--- src/rtl/slot_release_ctrl.sv ---
// rtl/slot_release_ctrl.sv - exit-side slot release: occupancy bitmap, password/slot checks, timed exit gate
// Optional SLOT_EXIT_STATS_EN adds saturating exit_count / err_count outputs.
module slot_release_ctrl #(
    parameter int N           = 16,
    parameter int GATE_CYCLES = 8,
    localparam int FW         = $clog2(N) + 1
) (
    input  logic          clk,
    input  logic          rst,
    input  logic          exit_req,
    output logic          exit_ready,
    input  logic          pwd_flag,
    input  logic [FW-1:0] flat_number,
    input  logic          occ_set,
    input  logic [FW-1:0] occ_set_idx,
    output logic          gate_open,
    output logic          exit_done,
    output logic          exit_ok,
    output logic [1:0]    exit_err,
    output logic [N:0]    occupancy,
    output logic [FW:0]   free_count
`ifdef SLOT_EXIT_STATS_EN
    ,
    output logic [15:0]   exit_count,
    output logic [7:0]    err_count
`endif
);

    localparam int CW = (GATE_CYCLES > 1) ? $clog2(GATE_CYCLES + 1) : 1;
    localparam logic [FW-1:0] N_IDX = FW'(N);
    localparam logic [FW:0]   SLOTS = (FW + 1)'(N + 1);

    localparam logic [1:0] ERR_NONE  = 2'b00;
    localparam logic [1:0] ERR_PWD   = 2'b01;
    localparam logic [1:0] ERR_EMPTY = 2'b10;
    localparam logic [1:0] ERR_RANGE = 2'b11;

    typedef enum logic [1:0] {
        IDLE  = 2'd0,
        CHECK = 2'd1,
        OPEN  = 2'd2,
        DONE  = 2'd3
    } state_t;

    state_t        state_q, state_nxt;
    logic [FW-1:0] flat_q;
    logic          pwd_q;
    logic [CW-1:0] cnt_q, cnt_nxt;
    logic [N:0]    occ_q, occ_nxt;
    logic [FW:0]   free_q;
    logic [1:0]    res_err_q;
    logic [1:0]    chk_err;
    logic [1:0]    done_err;
    logic          gate_q, done_q, ok_q;
    logic [1:0]    err_q;

    function automatic logic [FW:0] count_ones(input logic [N:0] v);
        logic [FW:0] c;
        c = '0;
        for (int k = 0; k <= N; k++) begin
            c = c + {{FW{1'b0}}, v[k]};
        end
        return c;
    endfunction

    // Check priority: range first so the bitmap is never indexed out of bounds.
    always_comb begin
        chk_err = ERR_NONE;
        if (flat_q > N_IDX) begin
            chk_err = ERR_RANGE;
        end else if (!pwd_q) begin
            chk_err = ERR_PWD;
        end else if (!occ_q[flat_q]) begin
            chk_err = ERR_EMPTY;
        end
    end

    always_comb begin
        state_nxt = state_q;
        cnt_nxt   = cnt_q;
        case (state_q)
            IDLE: begin
                if (exit_req) begin
                    state_nxt = CHECK;
                end
            end
            CHECK: begin
                if (chk_err != ERR_NONE) begin
                    state_nxt = DONE;
                end else begin
                    state_nxt = OPEN;
                    cnt_nxt   = CW'(GATE_CYCLES - 1);
                end
            end
            OPEN: begin
                if (cnt_q == '0) begin
                    state_nxt = DONE;
                end else begin
                    cnt_nxt = cnt_q - 1'b1;
                end
            end
            DONE: begin
                state_nxt = IDLE;
            end
            default: begin
                state_nxt = IDLE;
            end
        endcase
    end

    // A same-cycle set from the entry path overrides the release clear.
    always_comb begin
        occ_nxt = occ_q;
        if (state_q == CHECK && chk_err == ERR_NONE) begin
            occ_nxt[flat_q] = 1'b0;
        end
        if (occ_set && occ_set_idx <= N_IDX) begin
            occ_nxt[occ_set_idx] = 1'b1;
        end
    end

    assign done_err = (state_q == CHECK) ? chk_err : res_err_q;

    always_ff @(posedge clk) begin
        if (rst) begin
            state_q <= IDLE;
        end else begin
            state_q <= state_nxt;
        end
    end

    always_ff @(posedge clk) begin
        if (rst) begin
            flat_q    <= '0;
            pwd_q     <= 1'b0;
            cnt_q     <= '0;
            occ_q     <= '0;
            free_q    <= SLOTS;
            res_err_q <= ERR_NONE;
            gate_q    <= 1'b0;
            done_q    <= 1'b0;
            ok_q      <= 1'b0;
            err_q     <= ERR_NONE;
        end else begin
            if (state_q == IDLE && exit_req) begin
                flat_q <= flat_number;
                pwd_q  <= pwd_flag;
            end
            if (state_q == CHECK) begin
                res_err_q <= chk_err;
            end
            cnt_q  <= cnt_nxt;
            occ_q  <= occ_nxt;
            free_q <= SLOTS - count_ones(occ_q);
            gate_q <= (state_nxt == OPEN);
            done_q <= (state_nxt == DONE);
            if (state_nxt == DONE) begin
                ok_q  <= (done_err == ERR_NONE);
                err_q <= done_err;
            end
        end
    end

`ifdef SLOT_EXIT_STATS_EN
    always_ff @(posedge clk) begin
        if (rst) begin
            exit_count <= '0;
            err_count  <= '0;
        end else if (state_nxt == DONE) begin
            if (done_err == ERR_NONE) begin
                if (exit_count != 16'hFFFF) begin
                    exit_count <= exit_count + 16'd1;
                end
            end else if (err_count != 8'hFF) begin
                err_count <= err_count + 8'd1;
            end
        end
    end
`endif

    assign exit_ready = (state_q == IDLE);
    assign gate_open  = gate_q;
    assign exit_done  = done_q;
    assign exit_ok    = ok_q;
    assign exit_err   = err_q;
    assign occupancy  = occ_q;
    assign free_count = free_q;

endmodule
--- config.mk ---
export PLATFORM = asap7
export DESIGN_NAME = slot_release_ctrl
export DESIGN_NICKNAME = d
export VERILOG_FILES = /design/src/rtl/slot_release_ctrl.sv
export SDC_FILE = /design/constraint.sdc
export NUM_CORES = 1
export LEC_CHECK = 0
export BUFFER_PORTS_ARGS = -buffer_cell BUFx2_ASAP7_75t_R
export CORE_UTILIZATION = 25
export CORNER = BC
export CTS_CLUSTER_SIZE = 20
export DETAILED_ROUTE_END_ITERATION = 10
export GPL_TIMING_DRIVEN = 0
export SLEW_MARGIN = 0
export SYNTH_ARGS = -nofsm -noshare
export SYNTH_HDL_FRONTEND = slang
export SYNTH_SLANG_ARGS = --single-unit
--- constraint.sdc ---
# times in ps, capacitances in fF
create_clock -name clk -period 320 [get_ports clk]
set_input_delay 80 -clock clk [delete_from_list [all_inputs] [get_ports clk]]
set_output_delay 80 -clock clk [all_outputs]
set_load 1 [all_outputs]
==> results of run 1 <==
[where the power goes]
group          switching, W  internal [W]
clock             0.0000657     0.0000735
combinational      0.000129      0.000128
sequential        0.0000176      0.000234
total              0.000212      0.000435
[cell usage in the layout, fill, tap and decap left out, drive strengths merged, types with 8 or more instances in the layout]
master	instances
BUF	79
INV	56
DFFHQN	41
AND2	24
NAND2	22
OA211	16
AO21	16
OA21	15
NOR2	14
AND3	13
AOI21	11
FA	11
OR3	10
AOI211	9
AND4	9
AOI221	8
[worst min path at each step]
stage / slack, ps / cells past startpoint / to / start
after floorplan: 37 / 1 / cnt_q[3] / cnt_q[3]
after global placement: 39 / 1 / cnt_q[3] / cnt_q[3]
after detailed placement: 39 / 1 / cnt_q[3] / cnt_q[3]
after CTS: 39 / 1 / cnt_q[3] / cnt_q[3]
after global routing: 41 / 1 / cnt_q[3] / cnt_q[3]
final: 39 / 1 / cnt_q[3] / cnt_q[3]
[sequential cells by signal, summed over array words and instances, names as in the netlist]
signal and flops:
state_q 2, exit_done 1, exit_ok 1, gate_open 1, free_count 5, cnt_q 4
pwd_q 1, res_err_q 2, flat_q 5, exit_err 2, occupancy 17
[area by class of cell]
| cell class | instances | area share (%) |
|---|---|---|
| inverter | 56 | 5.07 |
| buffer | 12 | 2.54 |
| tie | 1 | 0.0906 |
| sequential | 41 | 24.9 |
| clock buffer | 8 | 2.02 |
| multi-input combinational | 208 | 50.3 |
| tap | 92 | 5.56 |
| timing repair buffer | 59 | 9.51 |
[worst max-delay path, stage by stage, from the launching register on]
cell and delay, ps:
DFFHQNx2 48, FAx1 41, BUFx3 19, NOR2x2 8, FAx1 41, FAx1 44, INVx1 15, FAx1 39
AND3x1 23, AND2x2 18, FAx1 34, NOR2x1 10
[logic make-up (layout without fill, tap and decap cells)]
logic type | count (synthesis) | count (layout) | synth area share (%)
adders and majority gates | 11 | 11 | 5.63
other | 1 | 1 | 0.110
buffers and inverters | 68 | 135 | 9.21
AOI/OAI and AO/OA | 85 | 85 | 27.5
and+or+nand+nor | 101 | 101 | 23.2
xor gates and xnor gates | 11 | 11 | 4.42
DFF | 41 | 41 | 30.0
[routing by layer]
metal  share of wire, %  wire length, um  global-route usage (%)  vias up
M7                    0                0                       0        -
M6                    0                0                       0        0
M5                  2.7               23                    1.20        0
M4                  6.2               53                    1.75       32
M3                   52              439                    10.5      119
M2                   39              333                    10.8     1594
M1                    -                -                       -     1176
[stage by stage]
| step | std cells | area, sq um | hold WS [ps] |
|---|---|---|---|
| 3_3_place_gp | 449 | 45.4 | 38.5 |
| 2_1_floorplan | 318 | 39.9 | 37.0 |
| 6_report | 477 | 48.3 | 38.7 |
| 5_1_grt | 477 | 48.3 | 40.7 |
| 4_1_cts | 472 | 47.8 | 39.2 |
| 3_5_place_dp | 449 | 45.4 | 38.9 |
[repair_timing]
action                                  in CTS  in global routing
gates resized for setup                      4                  1
endpoints found under the setup margin       4                  4
cloned                                       0                  0
pin swaps                                   12                  7
setup buffers                               15                  7
==> results.yml, run 1 <==
critical_path:
  startpoint_type: "register"
  r2r-end: "free_count[3]"
  crit_path_end: "free_count[3]"
  r2r-start: "occupancy[4]"
  end_kind: "register"
  worstPathMaxFanout: 2
  r2r_setup_slack_ps: -29
  crit_start: "occupancy[4]"
  crit_arrival_ps: 383
  reg2regPathDepth: 11
  crit_type: "reg2reg"
  crit_required_ps: 354
routing:
  drt-total-wl_um: 850
  wl_per_cell_um: 1.78
  ant_nets: 0
  firstDrtPassIters: 2
  drt-vias-per-instance: 6.12
  drc: 0
  vias: 2921
  drtIter0Drc: 57
floorplan:
  initial_core_util_pct: 25.5
  row_count: 46
  die_w_um: 14.6
  die_h_um: 14.6
  num_io_pins: 44
  coreArea_sq_um: 156
  dieArea_sq_um: 214
timing:
  period_share_pct: 109
  setup_viol: 4
  worst_slew_pin_slew_ps: 50.4
  clock_skew_ps: 2.75
  fin_crit_ps: 349
  hold_viol: 0
  rsz0062_at_grt: "true"
  max_slew_margin_pct: 84.3
  drv_slew: 0
  setup_slack_ps: -29.5
  finalSetupTns_ps: -68.8
  fmax_ghz: 2.86
layout:
  diodes: 0
  nets: 410
  multi_input_area_sq_um: 24.3
  area_delta_synth_final_pct: 21.0
  drive_gt1_share_pct: 44.4
  final-seq-area_sq_um: 12.0
  post-route-util_pct: 30.9
  fill_cells: 744
yosys:
  avgSynthCellArea_sq_um: 0.125
  netlist_top_cells_area: "DFFHQNx1 (30%), INVx1 (6.1%), FAx1 (5.6%), AND2x2 (5.3%), OA211x2 (4.7%)"
  synth_cell_types: 37
  ys_ff_latch: 41
  synth_ff_type: "DFFHQNx1"
  synth.most_common_cell: "INVx1"
  synth_top_cell_by_area: "DFFHQNx1"
  synth_common_cells: "INVx1 (56), DFFHQNx1 (41), AND2x2 (24), NAND2x1 (21)"
  synth_fp_nets: 344
  yosysSeqAreaShare_pct: 30.0
  ys_warn_count: 1
  synth_top_area_share_pct: 30.0
  synthArstFlopShare_pct: 0
  syn-cell-area_sq_um: 39.9
  syn_inst: 318
place:
  io_buffers: 39
  post-place-ws_ps: -57.5
  dp_hpwl_um: 681
  gp_congestion: 0.563
run_status:
  status: "finished, violations left"
  violations: "setup timing"
clock_network:
  path_clk_slew_ps: 18
  cts_sinks: 41
  root_buffer: "BUFx4"
  clk_latency_ps: 43
  tritoncts: "done"
  numCtsBuffers: 5
  clockBufferDepth: 2
  hold_buffers: 0
  htree_levels: 2
min_path:
  min-delay-path-class: "reg2reg"
run:
  max_cap_viol_count: 0
global_routing:
  grt_usage_pct: 5.02
  grt_first_pass_wirelength_um: 1370
  grt_pass1_vias: 2833
  grt.overflow.total: 0
  grt_start_max_net_pins: 13
pwr:
  peakVddDrop_v: 0.00272
  total_leakage_power_nw: 31.7
  power_w: 0.000647
  power_density_mw_per_mm2: 13400
Power figures use the tool's default switching activity.
==> run 2: changes to the inputs <==
CORE_ASPECT_RATIO = 1.4   (was unset)
==> run 2 against run 1 <==
- the flow still finishes with violations (setup timing)
- via count shrank 1.6%
- clock skew is 0.51 ps higher
- critical path depth stayed put
- design area rose by 0.88%
- combinational power about the same
- worst setup slack got worse by 4.4 ps
- sequential cell count unchanged
- final cell count rose by 3.1%
- global-route usage is essentially flat
- fmax shrank 1.2%
- critical endpoint unchanged
- largest power group unchanged
- highest routed layer unchanged
==> results.yml, run 2 (synthesis results as in run 1) <==
routing:
  vias: 2873
  m4_length_um: 49
  firstDrtPassIters: 2
  drt-vias-per-instance: 5.84
  wl_per_cell_um: 1.75
  drc: 0
  drt-total-wl_um: 863
  ant_nets: 0
  m2_length_um: 300
  drtIter0Drc: 48
  wl_m3_um: 479
layout:
  area_delta_synth_final_pct: 22.1
  final_cell_mix: "INVx1 (56), BUFx2 (46), DFFHQNx1 (36), AND2x2 (24), NAND2x1 (21)"
  final-seq-area_sq_um: 12.0
  fill_cells: 746
  largest_reg_flops: 17
  mostFrequentLayoutCell: "INVx1"
  nets: 407
  finalNonFillerCells: 492
  diodes: 0
  drive_gt1_share_pct: 44.0
  stdcell_area_sq_um: 48.7
  multi_input_area_sq_um: 24.3
clock_network:
  htree_levels: 2
  cts_sinks: 41
  path_clk_slew_ps: 21
  hold_buffers: 0
  numCtsBuffers: 5
  clk_latency_ps: 44
  root_buffer: "BUFx4"
  clockBufferDepth: 2
  tritoncts: "done"
floorplan:
  num_io_pins: 44
  row_count: 55
  die_h_um: 16.9
  coreArea_sq_um: 158
  dieArea_sq_um: 215
  die_w_um: 12.7
  initial_core_util_pct: 25.3
timing:
  hold_viol: 0
  clock_skew_ps: 3.25
  max_slew_margin_pct: 83.5
  rsz0062_at_grt: "true"
  setup_viol: 4
  period_share_pct: 111
  fin_crit_ps: 354
  drv_slew: 0
  setup_slack_ps: -33.9
  worst_slew_pin_slew_ps: 52.7
  fmax_ghz: 2.83
pwr:
  power_density_mw_per_mm2: 13700
  peakVddDrop_v: 0.00343
  total_leakage_power_nw: 31.3
critical_path:
  crit_type: "reg2reg"
  worstPathMaxFanout: 2
  reg2regPathDepth: 11
  end_kind: "register"
  crit_required_ps: 355
  r2r_setup_slack_ps: -34
  r2r-start: "occupancy[4]"
  startpoint_type: "register"
  crit_arrival_ps: 389
  r2r-end: "free_count[3]"
place:
  place_area_sq_um: 46.0
  io_buffers: 39
  placedCellCount: 467
  dp_hpwl_um: 711
  gp_congestion: 0.534
global_routing:
  grt_start_max_net_pins: 14
  grt_first_pass_wirelength_um: 1360
  grt_pass1_vias: 2896
  grt.overflow.total: 0
  grt_usage_pct: 5.02
run_status:
  status: "finished, violations left"
  violations: "setup timing"
run:
  max_cap_viol_count: 0
min_path:
  min-delay-path-class: "reg2reg"
  hp-start: "cnt_q[3]"
  min_to: "cnt_q[3]"
  hold_depth: 1
[run 2: cell count changes in the layout (fill, tap and decap cells not counted), sizes merged]
cell	delta
BUF	-4
INV	+1
[run 2: worst max path at each step]
stage	from	endpoint	slack [ps]	cells after the start
floorplan	occupancy[4]	free_count[3]	-31	10
global placement	occupancy[12]	free_count[3]	-57	10
detailed placement	occupancy[12]	free_count[3]	-62	10
CTS	occupancy[5]	free_count[3]	-34	11
global route	occupancy[4]	free_count[3]	-48	11
finish	occupancy[4]	free_count[3]	-34	11
[run 2: timing repair]
item / 4_1_cts / 5_1_grt
endpoints found under the setup margin: 4 / 4
setup buffers: 15 / 2
pin swaps: 11 / 6
gates resized for setup: 4 / 1
gates cloned: 0 / 0
[run 2: final cells by class]
cell class | instances | share of cell area (%)
Tap cell | 110 | 6.58
Buffer | 12 | 2.51
Clock buffer | 7 | 2.18
Clock inverter | 1 | 0.150
Inverter | 56 | 5.03
Tie cell | 1 | 0.0898
Sequential cell | 41 | 24.7
Multi-Input combinational cell | 208 | 49.9
Timing Repair Buffer | 56 | 8.89
[run 2: per-stage QoR]
step           power, W  hold WS (ps)  setup slack, ps  util [%]  setup TNS (ps)
5_1_grt        0.000687          42.1            -47.8      30.8            -132
6_report       0.000667          39.3            -33.9      30.8           -82.8
4_1_cts        0.000670          39.2            -34.2      30.7           -79.7
3_3_place_gp   0.000510          38.2            -57.2      29.1            -157
3_5_place_dp   0.000512          38.9            -61.6      29.1            -170
2_1_floorplan  0.000472          37.0            -31.0         -           -64.0
[run 2: metal layers]
metal,track usage (%),part of all wire (%),vias to the layer above
M1,-,-,1170
M2,8.93,35,1569
M3,11.9,56,97
M4,1.65,5.7,37
M5,1.68,3.8,0
M6,0,0,0
M7,0,0,-
[run 2: power breakdown]
group          total (W)  switching [W]  internal, W
sequential      0.000251      0.0000177     0.000233
combinational   0.000257       0.000129     0.000128
clock           0.000158      0.0000703    0.0000881
total           0.000667       0.000217     0.000450
[run 2: worst max-delay path, stage by stage, from the launching register on]
cell      delay (ps)
DFFHQNx2          49
FAx1              44
BUFx3             20
NOR2x2             8
FAx1              40
FAx1              43
INVx1             15
FAx1              37
AND3x1            24
AND2x2            18
FAx1              35
NOR2x1            10
==> run 3: changes to the inputs <==
CORE_MARGIN = 1   (was unset)
CORE_UTILIZATION = 52   (was 25)
PLACE_DENSITY = 0.78   (was unset)
==> run 3 against run 2 <==
- the flow still finishes with violations (setup timing)
- register-to-register slack got worse by 2 ps
- non-clock buffer count increased by 3
- global-route usage increased by 3.8 points
- sequential power hardly changed
- count of clock-buffer cells in the layout is 1 higher
- critical path depth unchanged
- final cell count decreased by 6.3%
- clock power down 23%
- combinational power barely moved
- design area shrank 2.1%
- worst setup slack worse by 2.5 ps
- sequential cell count unchanged
- critical path type unchanged
==> results.yml, run 3 (synthesis results as in run 1) <==
routing:
  top_layer_used: "M5"
  drc: 0
  wl_per_cell_um: 1.74
  drt-vias-per-instance: 6.37
  vias: 2937
  drtIter0Drc: 34
  m4_length_um: 54
  ant_nets: 0
  firstDrtPassIters: 3
  drt-total-wl_um: 804
  m2_length_um: 233
  wl_m3_um: 486
place:
  place_area_sq_um: 45.0
  dp_hpwl_um: 644
  gp_congestion: 0.562
  io_buffers: 39
clock_network:
  htree_levels: 2
  cts_sinks: 41
  root_buffer: "BUFx2"
  clk_latency_ps: 41
  tritoncts: "done"
  path_clk_slew_ps: 28
  clockBufferDepth: 2
  numCtsBuffers: 5
layout:
  diodes: 0
  final_cell_mix: "INVx1 (56), BUFx2 (51), DFFHQNx1 (36), AND2x2 (24)"
  mostFrequentLayoutCell: "INVx1"
  largest_reg_flops: 17
  post-route-util_pct: 63.3
  stdcell_area_sq_um: 47.7
  drive_gt1_share_pct: 44.4
  area_delta_synth_final_pct: 19.5
  nets: 410
timing:
  worst_slew_pin_slew_ps: 54.1
  drv_slew: 0
  fmax_ghz: 2.81
  max_slew_margin_pct: 83.1
  fin_crit_ps: 356
  rsz0062_at_grt: "true"
  period_share_pct: 111
  finalSetupTns_ps: -93.8
  clock_skew_ps: 3.63
  setup_slack_ps: -36.4
  hold_viol: 0
  setup_viol: 4
critical_path:
  crit_path_cell_trace: "FAx1, BUFx3, OR3x1, NAND2x1, FAx1, INVx1, FAx1, AND3x1, AND2x2, FAx1, NOR2x1"
  end_kind: "register"
  r2r-start: "occupancy[12]"
  worstPathMaxFanout: 4
  crit_arrival_ps: 387
  crit_required_ps: 351
  critPathSlowestCell: "DFFHQNx1"
  startpoint_type: "register"
  crit_start: "occupancy[12]"
  max_stage_delay_ps: 55
  cp_common_cell: "FAx1"
  crit_type: "reg2reg"
  reg2regPathDepth: 11
global_routing:
  grt_pass1_vias: 2893
  grt_usage_pct: 8.80
  grt_start_max_net_pins: 13
  grt.overflow.total: 0
  grt_first_pass_wirelength_um: 1290
pwr:
  power_density_mw_per_mm2: 13200
  total_leakage_power_nw: 31.5
  peakVddDrop_v: 0.00401
  power_w: 0.000630
floorplan:
  die_w_um: 9.40
  coreArea_sq_um: 75.3
  die_h_um: 12.4
  num_io_pins: 44
  dieArea_sq_um: 116
  initial_core_util_pct: 53.0
  row_count: 38
min_path:
  hold_depth: 1
  min-delay-path-class: "reg2reg"
  hp-start: "cnt_q[3]"
run:
  max_cap_viol_count: 0
run_status:
  violations: "setup timing"
  status: "finished, violations left"
## run 3: layout make-up
cell class / instances / area, sq um
buffer: 12 / 1.22
clock buffer: 8 / 0.831
fill: 411 / 27.7
inverter: 56 / 2.45
multi-input combinational: 208 / 24.3
sequential: 41 / 12.0
tap: 76 / 2.22
tie: 1 / 0.0437
timing repair buffer: 59 / 4.59
## run 3: worst paths after layout
kind / end / slack (ps)
setup / recovery: free_count[3] / -36
hold / removal: cnt_q[3] / 41
setup reg to reg: free_count[3] / -36
hold reg to reg: cnt_q[3] / 41
## run 3: stage by stage
step | setup slack [ps] | hold WS [ps] | instances
6_report | -36.4 | 40.6 | 461
5_1_grt | -51.6 | 42.5 | 461
4_1_cts | -36.4 | 40.3 | 459
3_5_place_dp | -57.1 | 39.1 | 433
3_3_place_gp | -54.1 | 38.2 | 433
2_1_floorplan | -31.0 | 37.0 | 318
## run 3: timing repair
action                     CTS  global route
pin swaps                   13             6
setup endpoints to repair    4             4
setup buffers               18             2
hold buffers                 0             0
resized for setup            4             1
## run 3: critical path, delay by kind of cell (launching register included)
family / cells / cell delay, ps
flops: 1 / 55
simple gates: 5 / 98
buf+inv: 2 / 33
fa+ha+maj: 4 / 159
## run 3: report_power, final
group          internal (W)  switching, W
logic              0.000128      0.000130
registers          0.000233     0.0000175
clock network     0.0000572     0.0000646
total              0.000419      0.000212
## run 3: per-layer routing
layer	global-route usage [%]	vias up
M5	2.63	0
M7	0	-
M6	0	0
M1	-	1176
M3	22.6	133
M2	14.4	1593
M4	2.22	35
